**config.mk**
```make
export PLATFORM = ihp-sg13g2
export DESIGN_NAME = seq_alu
export DESIGN_NICKNAME = d
export VERILOG_FILES = /design/src/rtl/seq_alu_pkg.sv /design/src/rtl/seq_alu_mul.sv /design/src/rtl/seq_alu.sv
export SDC_FILE = /design/constraint.sdc
export NUM_CORES = 1
export LEC_CHECK = 0
export BUFFER_PORTS_ARGS = -buffer_cell sg13g2_buf_1
export CAP_MARGIN = 40
export CORE_MARGIN = 30
export CORE_UTILIZATION = 45
export CTS_CLUSTER_SIZE = 8
export DETAILED_ROUTE_END_ITERATION = 12
export PLACE_DENSITY = 0.7
export SLEW_MARGIN = 5
export SYNTH_ARGS = -nofsm -noshare
export SYNTH_HDL_FRONTEND = slang
export SYNTH_SLANG_ARGS = --single-unit
```
**constraint.sdc**
```tcl
create_clock -name clk -period 2.9 [get_ports clk]
set_clock_uncertainty 0.2 [all_clocks]
set_input_delay 0.58 -clock clk [delete_from_list [all_inputs] [get_ports clk]]
set_output_delay 0.58 -clock clk [all_outputs]
set_load 0.02 [all_outputs]
```
**src/rtl/seq_alu_pkg.sv**
```systemverilog
// Shared opcodes, MOV side-effect codes and FSM states for seq_alu.
// Pure declarations: no latency, no flow control.
package seq_alu_pkg;

  localparam logic [2:0] OP_ADD = 3'd0;
  localparam logic [2:0] OP_ADC = 3'd1;
  localparam logic [2:0] OP_SUB = 3'd2;
  localparam logic [2:0] OP_SBB = 3'd3;
  localparam logic [2:0] OP_XOR = 3'd4;
  localparam logic [2:0] OP_MOV = 3'd5;
  localparam logic [2:0] OP_SHL = 3'd6;
  localparam logic [2:0] OP_MUL = 3'd7;

  localparam logic [1:0] MOV_NONE = 2'b00;
  localparam logic [1:0] MOV_RD   = 2'b01;
  localparam logic [1:0] MOV_WR   = 2'b10;
  localparam logic [1:0] MOV_TGL  = 2'b11;

  typedef enum logic {
    ST_IDLE = 1'b0,
    ST_MUL  = 1'b1
  } state_t;

endpackage

```
**src/rtl/seq_alu_mul.sv**
```systemverilog
// Iterative shift-add multiplier, low WIDTH bits; WIDTH cycles from start to done.
// No backpressure: start is only honoured while the owner is idle, done is a single-cycle flag.
module seq_alu_mul #(
  parameter int WIDTH = 8
) (
  input  logic             clk,
  input  logic             rst_n,
  input  logic             start,
  input  logic [WIDTH-1:0] mcand_in,
  input  logic [WIDTH-1:0] mplier_in,
  output logic             busy,
  output logic             done,
  output logic [WIDTH-1:0] product
);

  localparam int CNT_W = $clog2(WIDTH + 1);

  logic [WIDTH-1:0] mcand;
  logic [WIDTH-1:0] mplier;
  logic [WIDTH-1:0] acc;
  logic [CNT_W-1:0] count;

  // product is the accumulator after this cycle's step, so the final edge can write it directly
  assign product = acc + (mplier[0] ? mcand : '0);
  assign busy    = (count != '0);
  assign done    = (count == CNT_W'(1));

  always_ff @(posedge clk or negedge rst_n) begin
    if (!rst_n) begin
      mcand  <= '0;
      mplier <= '0;
      acc    <= '0;
      count  <= '0;
    end else if (start) begin
      mcand  <= mcand_in;
      mplier <= mplier_in;
      acc    <= '0;
      count  <= CNT_W'(WIDTH);
    end else if (busy) begin
      acc    <= product;
      mcand  <= mcand << 1;
      mplier <= mplier >> 1;
      count  <= count - 1'b1;
    end
  end

endmodule

```
**src/rtl/seq_alu.sv**
```systemverilog
// Registered ALU with carry chaining, persistent C/Z flags and MOV strobes; ops 0-6 latency 1, MUL WIDTH cycles.
// in_ready drops while a MUL iterates; no output backpressure, out_valid is a one-cycle pulse.
module seq_alu
  import seq_alu_pkg::*;
#(
  parameter int WIDTH  = 8,
  parameter int ADDR_W = 4
) (
  input  logic              clk,
  input  logic              rst_n,
  input  logic              in_valid,
  output logic              in_ready,
  input  logic [2:0]        opcode,
  input  logic [ADDR_W-1:0] addrs,
  input  logic [WIDTH-1:0]  dIn0,
  input  logic [WIDTH-1:0]  dIn1,
  output logic              out_valid,
  output logic [WIDTH-1:0]  dOut,
  output logic              carry_flag,
  output logic              zero_flag,
  output logic              memRead,
  output logic              memWrite,
  output logic              toggleOut
);

  state_t           state_q, state_d;
  logic             accept;
  logic             single_op;
  logic             mul_start, mul_busy, mul_done;
  logic [WIDTH-1:0] mul_product;
  logic [WIDTH-1:0] alu_res;
  logic             alu_c;
  logic [WIDTH:0]   sum, diff;
  logic [1:0]       mov_sel;
  logic             unused_addrs;

  assign in_ready     = (state_q == ST_IDLE);
  assign accept       = in_valid && in_ready;
  assign single_op    = accept && (opcode != OP_MUL);
  assign mov_sel      = addrs[ADDR_W-1 -: 2];
  assign unused_addrs = ^addrs;

  // carry_flag is already the value written by the previous accept, so ADC/SBB chain bubble-free
  assign sum  = {1'b0, dIn0} + {1'b0, dIn1} + {{WIDTH{1'b0}}, (opcode == OP_ADC) & carry_flag};
  assign diff = {1'b0, dIn0} - {1'b0, dIn1} - {{WIDTH{1'b0}}, (opcode == OP_SBB) & carry_flag};

  always_comb begin
    alu_res = '0;
    alu_c   = carry_flag;
    case (opcode)
      OP_ADD, OP_ADC: begin alu_res = sum[WIDTH-1:0];  alu_c = sum[WIDTH];  end
      OP_SUB, OP_SBB: begin alu_res = diff[WIDTH-1:0]; alu_c = diff[WIDTH]; end
      OP_XOR:         alu_res = dIn0 ^ dIn1;
      OP_MOV:         alu_res = dIn1;
      OP_SHL: begin
        alu_res = {dIn0[WIDTH-2:0], 1'b0};
        alu_c   = dIn0[WIDTH-1];
      end
      default:        alu_res = '0;
    endcase
  end

  always_comb begin
    state_d   = state_q;
    mul_start = 1'b0;
    case (state_q)
      ST_IDLE: begin
        if (accept && opcode == OP_MUL) begin
          mul_start = 1'b1;
          state_d   = ST_MUL;
        end
      end
      ST_MUL: begin
        if (mul_done || !mul_busy) state_d = ST_IDLE;
      end
      default: state_d = ST_IDLE;
    endcase
  end

  always_ff @(posedge clk or negedge rst_n) begin
    if (!rst_n) state_q <= ST_IDLE;
    else        state_q <= state_d;
  end

  always_ff @(posedge clk or negedge rst_n) begin
    if (!rst_n) begin
      out_valid  <= 1'b0;
      dOut       <= '0;
      carry_flag <= 1'b0;
      zero_flag  <= 1'b0;
      memRead    <= 1'b0;
      memWrite   <= 1'b0;
      toggleOut  <= 1'b0;
    end else begin
      out_valid <= 1'b0;
      memRead   <= single_op && opcode == OP_MOV && mov_sel == MOV_RD;
      memWrite  <= single_op && opcode == OP_MOV && mov_sel == MOV_WR;
      toggleOut <= single_op && opcode == OP_MOV && mov_sel == MOV_TGL;
      if (single_op) begin
        out_valid  <= 1'b1;
        dOut       <= alu_res;
        carry_flag <= alu_c;
        zero_flag  <= (alu_res == '0);
      end else if (state_q == ST_MUL && mul_done) begin
        out_valid <= 1'b1;
        dOut      <= mul_product;
        zero_flag <= (mul_product == '0);
      end
    end
  end

  seq_alu_mul #(.WIDTH(WIDTH)) u_mul (
    .clk       (clk),
    .rst_n     (rst_n),
    .start     (mul_start),
    .mcand_in  (dIn0),
    .mplier_in (dIn1),
    .busy      (mul_busy),
    .done      (mul_done),
    .product   (mul_product)
  );

endmodule

```
==> results.json, run 1 <==
{
  "min_to": "dOut[0]",
  "root_buffer": "buf_4",
  "antenna_found_initial": 0,
  "clock.fmax_mhz": 430,
  "synth_cell_types": 32,
  "syn_avg_cell_area_um2": 12.7,
  "synthTopCellsByArea": "dfrbpq_1, nand2_1, o21ai_1",
  "globalplace.congestion": 0.485,
  "synth_seq_cells": 43,
  "wl_metal4_um": 546,
  "yosys.area.top_type": "dfrbpq_1",
  "place_hpwl_um": 12000,
  "area_growth_pct": 4.43,
  "grt_start_max_net_pins": 9,
  "nets": 637,
  "cts_made_buffers": 9,
  "finalHoldViolCount": 0,
  "die-area_um2": 34400,
  "vdd_drop_max_uv": 5340,
  "synth_fp_nets": 586,
  "core-area_um2": 15600,
  "required_ps": 2790,
  "dr.pass1.iters": 4,
  "crit_fanout": 6,
  "grt_pass1_vias": 3855,
  "instances_no_fill": 614,
  "row_count": 33,
  "antenna_cells": 0,
  "cts.path.max_buffers": 2,
  "grt_first_pass_wirelength_um": 23700,
  "avgRoutedWirePerCell_um": 24.1,
  "io_pins": 41,
  "fin_setup_tns_ps": 0,
  "syn_inst": 560,
  "cts_resized": 0,
  "drcViolationCount": 0,
  "p_per_area_nw_per_um2": 316,
  "cts-hold-fix-buffers": 0,
  "taps": 0,
  "tritoncts": "done",
  "min_path_cells": 2,
  "netlist.area_leader.share_pct": 29.7,
  "r2r_setup_slack_ps": 760,
  "first_iter_violations": 162,
  "layout-drive-gt1-share_pct": 3.42,
  "maxSlewViolCount": 0,
  "reg2regPathDepth": 9,
  "wl_metal2_um": 8090,
  "crit_type": "in -> reg",
  "worstSetupEndpointType": "flop",
  "antenna_left": 0,
  "status": "finished clean",
  "setup_viol": 0,
  "cts_setup_buffers": 0,
  "cts.sinks": 43,
  "fin_crit_ps": 2330,
  "die_w_um": 186,
  "p_leak_nw": 534,
  "yosysWarningCount": 1,
  "die_h_um": 186,
  "arrival_ps": 2220,
  "clk_pin_slew_ps": 50,
  "worstReg2RegStart": "carry_flag",
  "synth_area_um2": 7090,
  "clk_latency_ps": 220,
  "via_per_inst": 6.48,
  "period_share_pct": 80.2,
  "start_util_pct": 45.4,
  "finalWirelength_um": 14800,
  "worstMarginPinSlew_ps": 436,
  "fillers": 984,
  "rsz0062_at_grt": "false",
  "multi_input_area_um2": 4320,
  "regArea_um2": 2110,
  "drv_fanout": 0,
  "worstSetupStartpointType": "input pin",
  "io_buffers": 38,
  "hp-class": "reg -> reg",
  "wl_metal3_um": 6190,
  "rr_endpoint": "zero_flag",
  "htree_levels": 3,
  "overflow": 0,
  "hold_path.startpoint": "dOut[0]",
  "vias": 3976,
  "synth-seq-area-share_pct": 29.7,
  "drv_cap": 0,
  "max_slew_margin_pct": 82.6,
  "track_usage_pct": 5.82,
  "dp.cells": 600
}
[synth_stat cells]
| library cell | instances |
|---|---|
| buf_4 | 3 |
| and3_1 | 6 |
| inv_1 | 25 |
| xnor2_1 | 15 |
| buf_2 | 7 |
| nor3_1 | 27 |
| nand2_1 | 68 |
| o21ai_1 | 54 |
| buf_8 | 7 |
| or2_1 | 13 |
| nand2b_1 | 18 |
| buf_1 | 36 |
| nand3b_1 | 7 |
| xor2_1 | 8 |
| or4_1 | 1 |
| mux2_1 | 13 |
| a22oi_1 | 12 |
| nor2b_1 | 19 |
| dfrbpq_1 | 43 |
| and2_1 | 11 |
| or3_1 | 4 |
| nor2b_2 | 2 |
| nor4_1 | 6 |
| nor4_2 | 4 |
| nor2_1 | 49 |
| nand4_1 | 10 |
| and4_1 | 4 |
| nand3_1 | 20 |
| a21oi_1 | 45 |
| a221oi_1 | 11 |
| a21oi_2 | 1 |
| a21o_1 | 11 |
[registers in the layout, indices dropped and copies added (netlist names), 4 cells and up]
signal,flops
dOut,8
u_mul.acc,8
u_mul.mcand,8
u_mul.mplier,8
u_mul.count,4
[layout make-up]
class / count / area share [%]
multi-input cells: 439 / 58.3
flip-flops and latches: 43 / 28.4
repair buffers: 93 / 9.31
inverters: 25 / 1.84
clock buffers: 9 / 1.76
clock inverters: 5 / 0.367
[how the worst max path moves through the flow]
stage | depth (start not counted) | from | end | slack, ps
after global routing | 10 | opcode[0] | zero_flag | 390
after detailed placement | 10 | opcode[0] | dOut[7] | 340
after global placement | 10 | opcode[0] | dOut[7] | 420
after CTS | 10 | opcode[0] | dOut[7] | 590
final | 10 | opcode[0] | zero_flag | 570
after floorplan | 11 | opcode[2] | zero_flag | 780
[routing by layer]
metal	part of all wire (%)	global-route usage [%]
Metal4	3.7	0.0130
Metal3	42	8.74
Metal2	55	15.2
Metal5	0	0
[report_power, final]
group / switching, mW / internal, mW
Combinational: 0.496 / 0.355
Sequential: 0.131 / 1.10
Clock: 0.134 / 0.119
[stage by stage]
stage / setup WS [ps] / hold slack (ps) / utilization (%) / instance area (um^2) / power [mW]
floorplan: 782 / 75.6 / - / 7090 / 1.91
global placement: 420 / 80.5 / 46.4 / 7250 / 2.06
detailed placement: 340 / 90.5 / 46.4 / 7250 / 2.10
CTS: 592 / 104 / 47.4 / 7410 / 2.35
global route: 395 / 131 / 47.4 / 7410 / 2.49
finish: 575 / 98.2 / 47.4 / 7410 / 2.34
[cells by family (layout without fill, tap and decap cells)]
family | after synthesis | after routing | synth area share (%)
simple gates | 269 | 269 | 33.9
compound gates | 134 | 134 | 18.9
buf+inv | 78 | 132 | 9.44
flops | 43 | 43 | 29.7
xor+xnor | 23 | 23 | 4.71
mux | 13 | 13 | 3.33
[cells in the final DEF (no fill, tap or decap), drive strengths merged]
master  Yosys  final
nor2b      21     21
buf        53    102
nand4      10     10
dfrbpq     43     43
a22oi      12     12
xor2        8      8
a21o       11     11
xnor2      15     15
and3        6      6
or3         4      4
nand3b      7      7
nor4       10     10
or4         1      1
mux2       13     13
a21oi      46     46
a221oi     11     11
nor2       49     49
inv        25     30
o21ai      54     54
nand3      20     20
nand2      68     68
and4        4      4
nand2b     18     18
or2        13     13
nor3       27     27
and2       11     11
[critical path, stage by stage]
cell and delay [ps]:
buf_1 80, nand3b_1 310, nor4_2 190, nor4_1 120, nor4_2 270, nand2b_1 130
a221oi_1 90, nor4_2 210, nand4_1 150, o21ai_1 90
No activity file was read; power rests on OpenSTA's default activity.
==> run 2: changes to the inputs <==
Settings changed: ABC_AREA set to 1, PLACE_DENSITY 0.7 to 0.75.
Clock period 2.9 ns to 1.94 ns, I/O delays scaled along.
==> run 2 against run 1 <==
  * Non-clock buffer count grew 38
  * First-iteration DRC count grew 7.4%
  * Synthesized cell count decreased by 27%
  * Critical path depth increased by 14
  * Hold slack got worse by 7.3 ps
  * Total power rose by 58%
  * Die area fell by 17%
  * Via count is 23% lower
  * Sequential power grew 53%
  * Largest power group unchanged
==> results.json, run 2 <==
{
  "place_hpwl_um": 9720,
  "cts.path.max_buffers": 2,
  "root_buffer": "buf_4",
  "grt_start_max_net_pins": 9,
  "worstMarginPinSlew_ps": 228,
  "globalplace.congestion": 0.513,
  "finalWirelength_um": 11600,
  "status": "finished clean",
  "fin_ws_ps": 91.7,
  "grt_first_pass_wirelength_um": 18400,
  "yosys.area.top_type": "dfrbpq_1",
  "synth-seq-area-share_pct": 39.3,
  "setup_viol": 0,
  "crit_type": "in -> reg",
  "period_share_pct": 95.3,
  "syn_inst": 410,
  "design_power_total_mw": 3.70,
  "fin_crit_ps": 1850,
  "instances_no_fill": 547,
  "fin_hold_ws_ps": 90.9,
  "fin_setup_tns_ps": 0,
  "start_util_pct": 46.7,
  "required_ps": 1850,
  "synth_ff_type": "dfrbpq_1",
  "tritoncts": "done",
  "synth_fp_nets": 436,
  "io_buffers": 38,
  "antenna_left": 0,
  "multi_input_area_um2": 2850,
  "io_pins": 41,
  "row_count": 28,
  "synth_area_um2": 5360,
  "layout_common_cells": "buf_1, inv_1, nand2_1",
  "synthTopCellsByArea": "dfrbpq_1, nand2_1, nand3_1",
  "avgRoutedWirePerCell_um": 21.3,
  "overflow": 0,
  "nets": 570,
  "crit_start": "opcode[2]",
  "synth_cell_types": 26,
  "p_sw_mw": 1.21,
  "crit_fanout": 3,
  "clk_pin_slew_ps": 40,
  "dp.cells": 524,
  "area_growth_pct": 21.7,
  "yosys-top-cells-count": "nand2_1, inv_1, dfrbpq_1, nand3_1, nor2_1",
  "drv_cap": 0,
  "dr.pass1.iters": 4,
  "first_iter_violations": 174,
  "clock.fmax_mhz": 541,
  "grt_pass1_vias": 3054,
  "worstReg2RegStart": "carry_flag",
  "placed_area_um2": 6210,
  "cts_made_buffers": 9,
  "fillers": 677,
  "post-synth-top-count-cell": "nand2_1",
  "clk_latency_ps": 230,
  "antenna_found_initial": 0,
  "htree_levels": 3,
  "p_per_area_nw_per_um2": 567,
  "drv_fanout": 0,
  "hold_path.startpoint": "addrs[2]",
  "cts.sinks": 43,
  "p_leak_nw": 336,
  "vdd_drop_max_uv": 6370,
  "synth_seq_cells": 43,
  "layout-drive-gt1-share_pct": 12.4,
  "drcViolationCount": 0,
  "postLayoutCellArea_um2": 6530,
  "core-area_um2": 11500,
  "via_per_inst": 5.61,
  "max_slew_margin_pct": 90.9,
  "vias": 3067,
  "comb_power_share_pct": 39.2,
  "maxSlewViolCount": 0,
  "antenna_cells": 0,
  "cts-hold-fix-buffers": 0,
  "netlist.area_leader.share_pct": 39.3,
  "final_common_cell": "buf_1",
  "die_h_um": 169,
  "arrival_ps": 1760,
  "die_w_um": 169,
  "regArea_um2": 2110,
  "die-area_um2": 28600,
  "finalHoldViolCount": 0,
  "netSwitchingFraction_pct": 32.8,
  "postLayoutCoreUtil_pct": 56.8,
  "track_usage_pct": 5.57,
  "yosysWarningCount": 1,
  "hp-class": "in -> reg",
  "p_seq_share_pct": 50.8,
  "clockPowerShare_pct": 10.1,
  "syn_avg_cell_area_um2": 13.1,
  "intPower_mw": 2.49,
  "taps": 0,
  "worstSetupStartpointType": "input pin",
  "dp_worst_setup_slack_ps": -197,
  "worstSetupEndpointType": "flop"
}
[run 2: cell type report]
type	count	share of cell area, %
Timing Repair Buffer	131	16.1
Clock inverter	5	0.417
Inverter	61	5.45
Sequential cell	43	32.3
Multi-Input combinational cell	298	43.7
Clock buffer	9	2.00
[run 2: cell families after synthesis]
kind of cell | after synthesis | share of synthesized area [%]
simple gates | 198 | 31.5
compound gates | 79 | 15.8
buf+inv | 69 | 7.75
flops | 43 | 39.3
xor+xnor | 21 | 5.69
[run 2: critical path, cell delays in order]
cell and delay (ps):
buf_16 60, inv_8 20, nand2_2 60, buf_1 80
nor2_2 70, nand2_2 60, nand2_2 40, nand2_2 50
nand2_2 40, nand2_2 60, nand2_2 40, nand2_2 60
nand2_2 40, nand2_2 70, nand2_2 40, nand2_2 60
nand2_2 40, nand2_2 60, nand3_1 50, nand3_1 90
buf_4 100, nor2b_2 50, nand2_2 60, a21oi_2 60
[run 2: power by group through the flow]
stage	registers [mW]	clock network (mW)	logic [mW]
final	1.88	0.373	1.45
after global routing	1.91	0.419	1.61
after CTS	1.89	0.383	1.38
after detailed placement	1.90	0	1.37
after global placement	1.89	0	1.33
after floorplan	1.92	0	0.899
[run 2: metal layers]
metal   global-route usage [%]  wire length (um)  vias up
Metal5                       0                 0        -
Metal3                    8.45              4820       67
Metal2                    14.5              6340     1343
Metal4                       0               467        0
Metal1                       -                 -     1657
[run 2: what timing repair did]
item                                    in CTS  in global routing
setup buffers                                0                  9
resized for setup                            0                 13
endpoints found under the setup margin       0                  6
[run 2: final timing paths]
path                              endpoint  slack [ps]  cells after the start
setup / recovery                 zero_flag          90                     24
hold / removal                    memWrite          90                      2
min in group asynchronous  u_mul.mplier[0]         310                      2
setup reg to reg                 zero_flag         120                     22
hold reg to reg                    dOut[0]          90                      2
max in group asynchronous        zero_flag         870                      3
==> run 3: changes to the inputs <==
Settings changed: PLACE_DENSITY 0.75 to 0.77.
==> run 3 against run 2 <==
  * Total power up 1.5%
  * Register-to-register slack worse by 50 ps
  * Die area unchanged
  * Global-route usage up 0.23 points
  * Clock power about the same
  * Final cell count up 0.73%
  * Maximum frequency down 2.9%
  * Flip-flop and latch count unchanged
  * Sequential share of layout area down 0.27 points
  * Utilization up 0.47 points
  * Sequential power about the same
  * Critical path type unchanged
==> results.json, run 3 (same netlist as run 2, synthesis figures left out) <==
{
  "antenna_left": 0,
  "tritoncts": "done",
  "clk_pin_slew_ps": 40,
  "via_per_inst": 5.89,
  "finalHoldViolCount": 0,
  "taps": 0,
  "overflow": 0,
  "die_w_um": 169,
  "vias": 3243,
  "start_util_pct": 46.7,
  "rsz0062_at_grt": "true",
  "die_h_um": 169,
  "r2r_setup_slack_ps": 70,
  "p_seq_share_pct": 50.2,
  "cts-hold-fix-buffers": 0,
  "drv_fanout": 0,
  "layout_common_cells": "buf_1, inv_1, nand2_1",
  "htree_levels": 3,
  "area_growth_pct": 22.7,
  "maxSlewViolCount": 0,
  "required_ps": 1850,
  "fin_hold_ws_ps": 86.0,
  "comb_power_share_pct": 39.9,
  "vdd_drop_max_uv": 6440,
  "cts.sinks": 43,
  "min_path_cells": 2,
  "root_buffer": "buf_4",
  "endpoint": "zero_flag",
  "globalplace.congestion": 0.515,
  "rr_endpoint": "dOut[7]",
  "io_buffers": 38,
  "p_per_area_nw_per_um2": 571,
  "crit_start": "opcode[0]",
  "worstMarginPinSlew_ps": 313,
  "first_iter_violations": 215,
  "avgRoutedWirePerCell_um": 22.6,
  "io_pins": 41,
  "netSwitchingFraction_pct": 33.4,
  "antenna_cells": 0,
  "fin_crit_ps": 1900,
  "setup_viol": 0,
  "postLayoutCoreUtil_pct": 57.3,
  "die-area_um2": 28600,
  "drv_cap": 0,
  "cts.path.max_buffers": 2,
  "finalWirelength_um": 12500,
  "clock.fmax_mhz": 525,
  "period_share_pct": 98.1,
  "final_common_cell": "buf_1",
  "hp-class": "reg -> reg",
  "track_usage_pct": 5.79,
  "p_sw_mw": 1.26,
  "fillers": 661,
  "arrival_ps": 1810,
  "cts_made_buffers": 9,
  "p_leak_nw": 337,
  "worstReg2RegStart": "u_mul.mplier[0]",
  "layout-drive-gt1-share_pct": 13.1,
  "core-area_um2": 11500,
  "dr.pass1.iters": 4,
  "grt_pass1_vias": 3046,
  "crit_type": "in -> reg",
  "drcViolationCount": 0,
  "reg2regPathDepth": 17,
  "grt_start_max_net_pins": 9,
  "status": "finished clean",
  "row_count": 28,
  "grt_first_pass_wirelength_um": 19000,
  "max_slew_margin_pct": 87.5,
  "clockPowerShare_pct": 9.9,
  "worstSetupEndpointType": "flop",
  "crit_fanout": 3,
  "intPower_mw": 2.50,
  "nets": 574,
  "place_hpwl_um": 10300,
  "antenna_found_initial": 0,
  "worstSetupStartpointType": "input pin",
  "clk_latency_ps": 220
}
run 3: changes by cell type in the layout (fill, tap and decap cells not counted), sizes merged:
| cell | delta |
|---|---|
| buf | +4 |
run 3: power groups by stage:
stage | logic [mW] | registers (mW) | clock network (mW)
after detailed placement | 1.39 | 1.90 | 0
after global placement | 1.34 | 1.88 | 0
after floorplan | 0.899 | 1.92 | 0
after CTS | 1.40 | 1.89 | 0.382
final | 1.50 | 1.89 | 0.371
after global routing | 1.66 | 1.91 | 0.419
run 3: routing by layer:
layer,global-route usage (%),routed length (um),vias to the layer above
Metal5,0,31,-
Metal4,0.313,816,3
Metal2,15.3,6660,1435
Metal3,8.38,4970,131
Metal1,-,-,1674
run 3: how the worst min path moves through the flow:
stage,to,slack (ps),start
after floorplan,u_mul.mplier[7],70,u_mul.mplier[7]
final,dOut[5],90,dOut[5]
after CTS,memWrite,80,addrs[2]
after global placement,dOut[0],80,dOut[0]
after detailed placement,dOut[5],80,dOut[5]
after global routing,memRead,70,addrs[3]
run 3: metrics by stage:
step	total power, mW	cells	instance area (um^2)	setup slack (ps)	setup TNS (ps)
6_report	3.76	551	6580	36.2	0
5_1_grt	3.99	551	6580	-73.7	-134
4_1_cts	3.67	537	6360	40.9	0
3_5_place_dp	3.29	523	6200	-204	-762
3_3_place_gp	3.22	523	6200	-111	-330
2_1_floorplan	2.82	410	5360	145	0
run 3: area by class of cell:
cell class | instances | area [um^2] | share of cell area [%]
Multi-Input combinational cell | 298 | 2880 | 43.8
Timing Repair Buffer | 135 | 1080 | 16.3
Clock buffer | 9 | 131 | 1.99
Clock inverter | 5 | 27.2 | 0.414
Inverter | 61 | 356 | 5.40
Sequential cell | 43 | 2110 | 32.1
run 3: critical path: stages:
cell and delay, ps:
buf_1 100, nand2_2 80, nor2_2 80, nand2_2 60
nand2_2 40, nand2_2 60, nand2_2 50, nand2_2 70
nand2_2 40, nand2_2 60, nand2_2 40, nand2_2 60
nand2_2 40, nand2_2 70, nand2_2 40, nand2_2 70
buf_8 90, nand2_2 30, nand2_1 50, nor2b_2 80
nor2_2 90, nand2_2 70, a21oi_2 60
run 3: what timing repair did:
item	CTS	global route
resized for setup	0	21
endpoints found under the setup margin	0	6
setup buffers	0	14
endpoints found under the hold margin	0	0
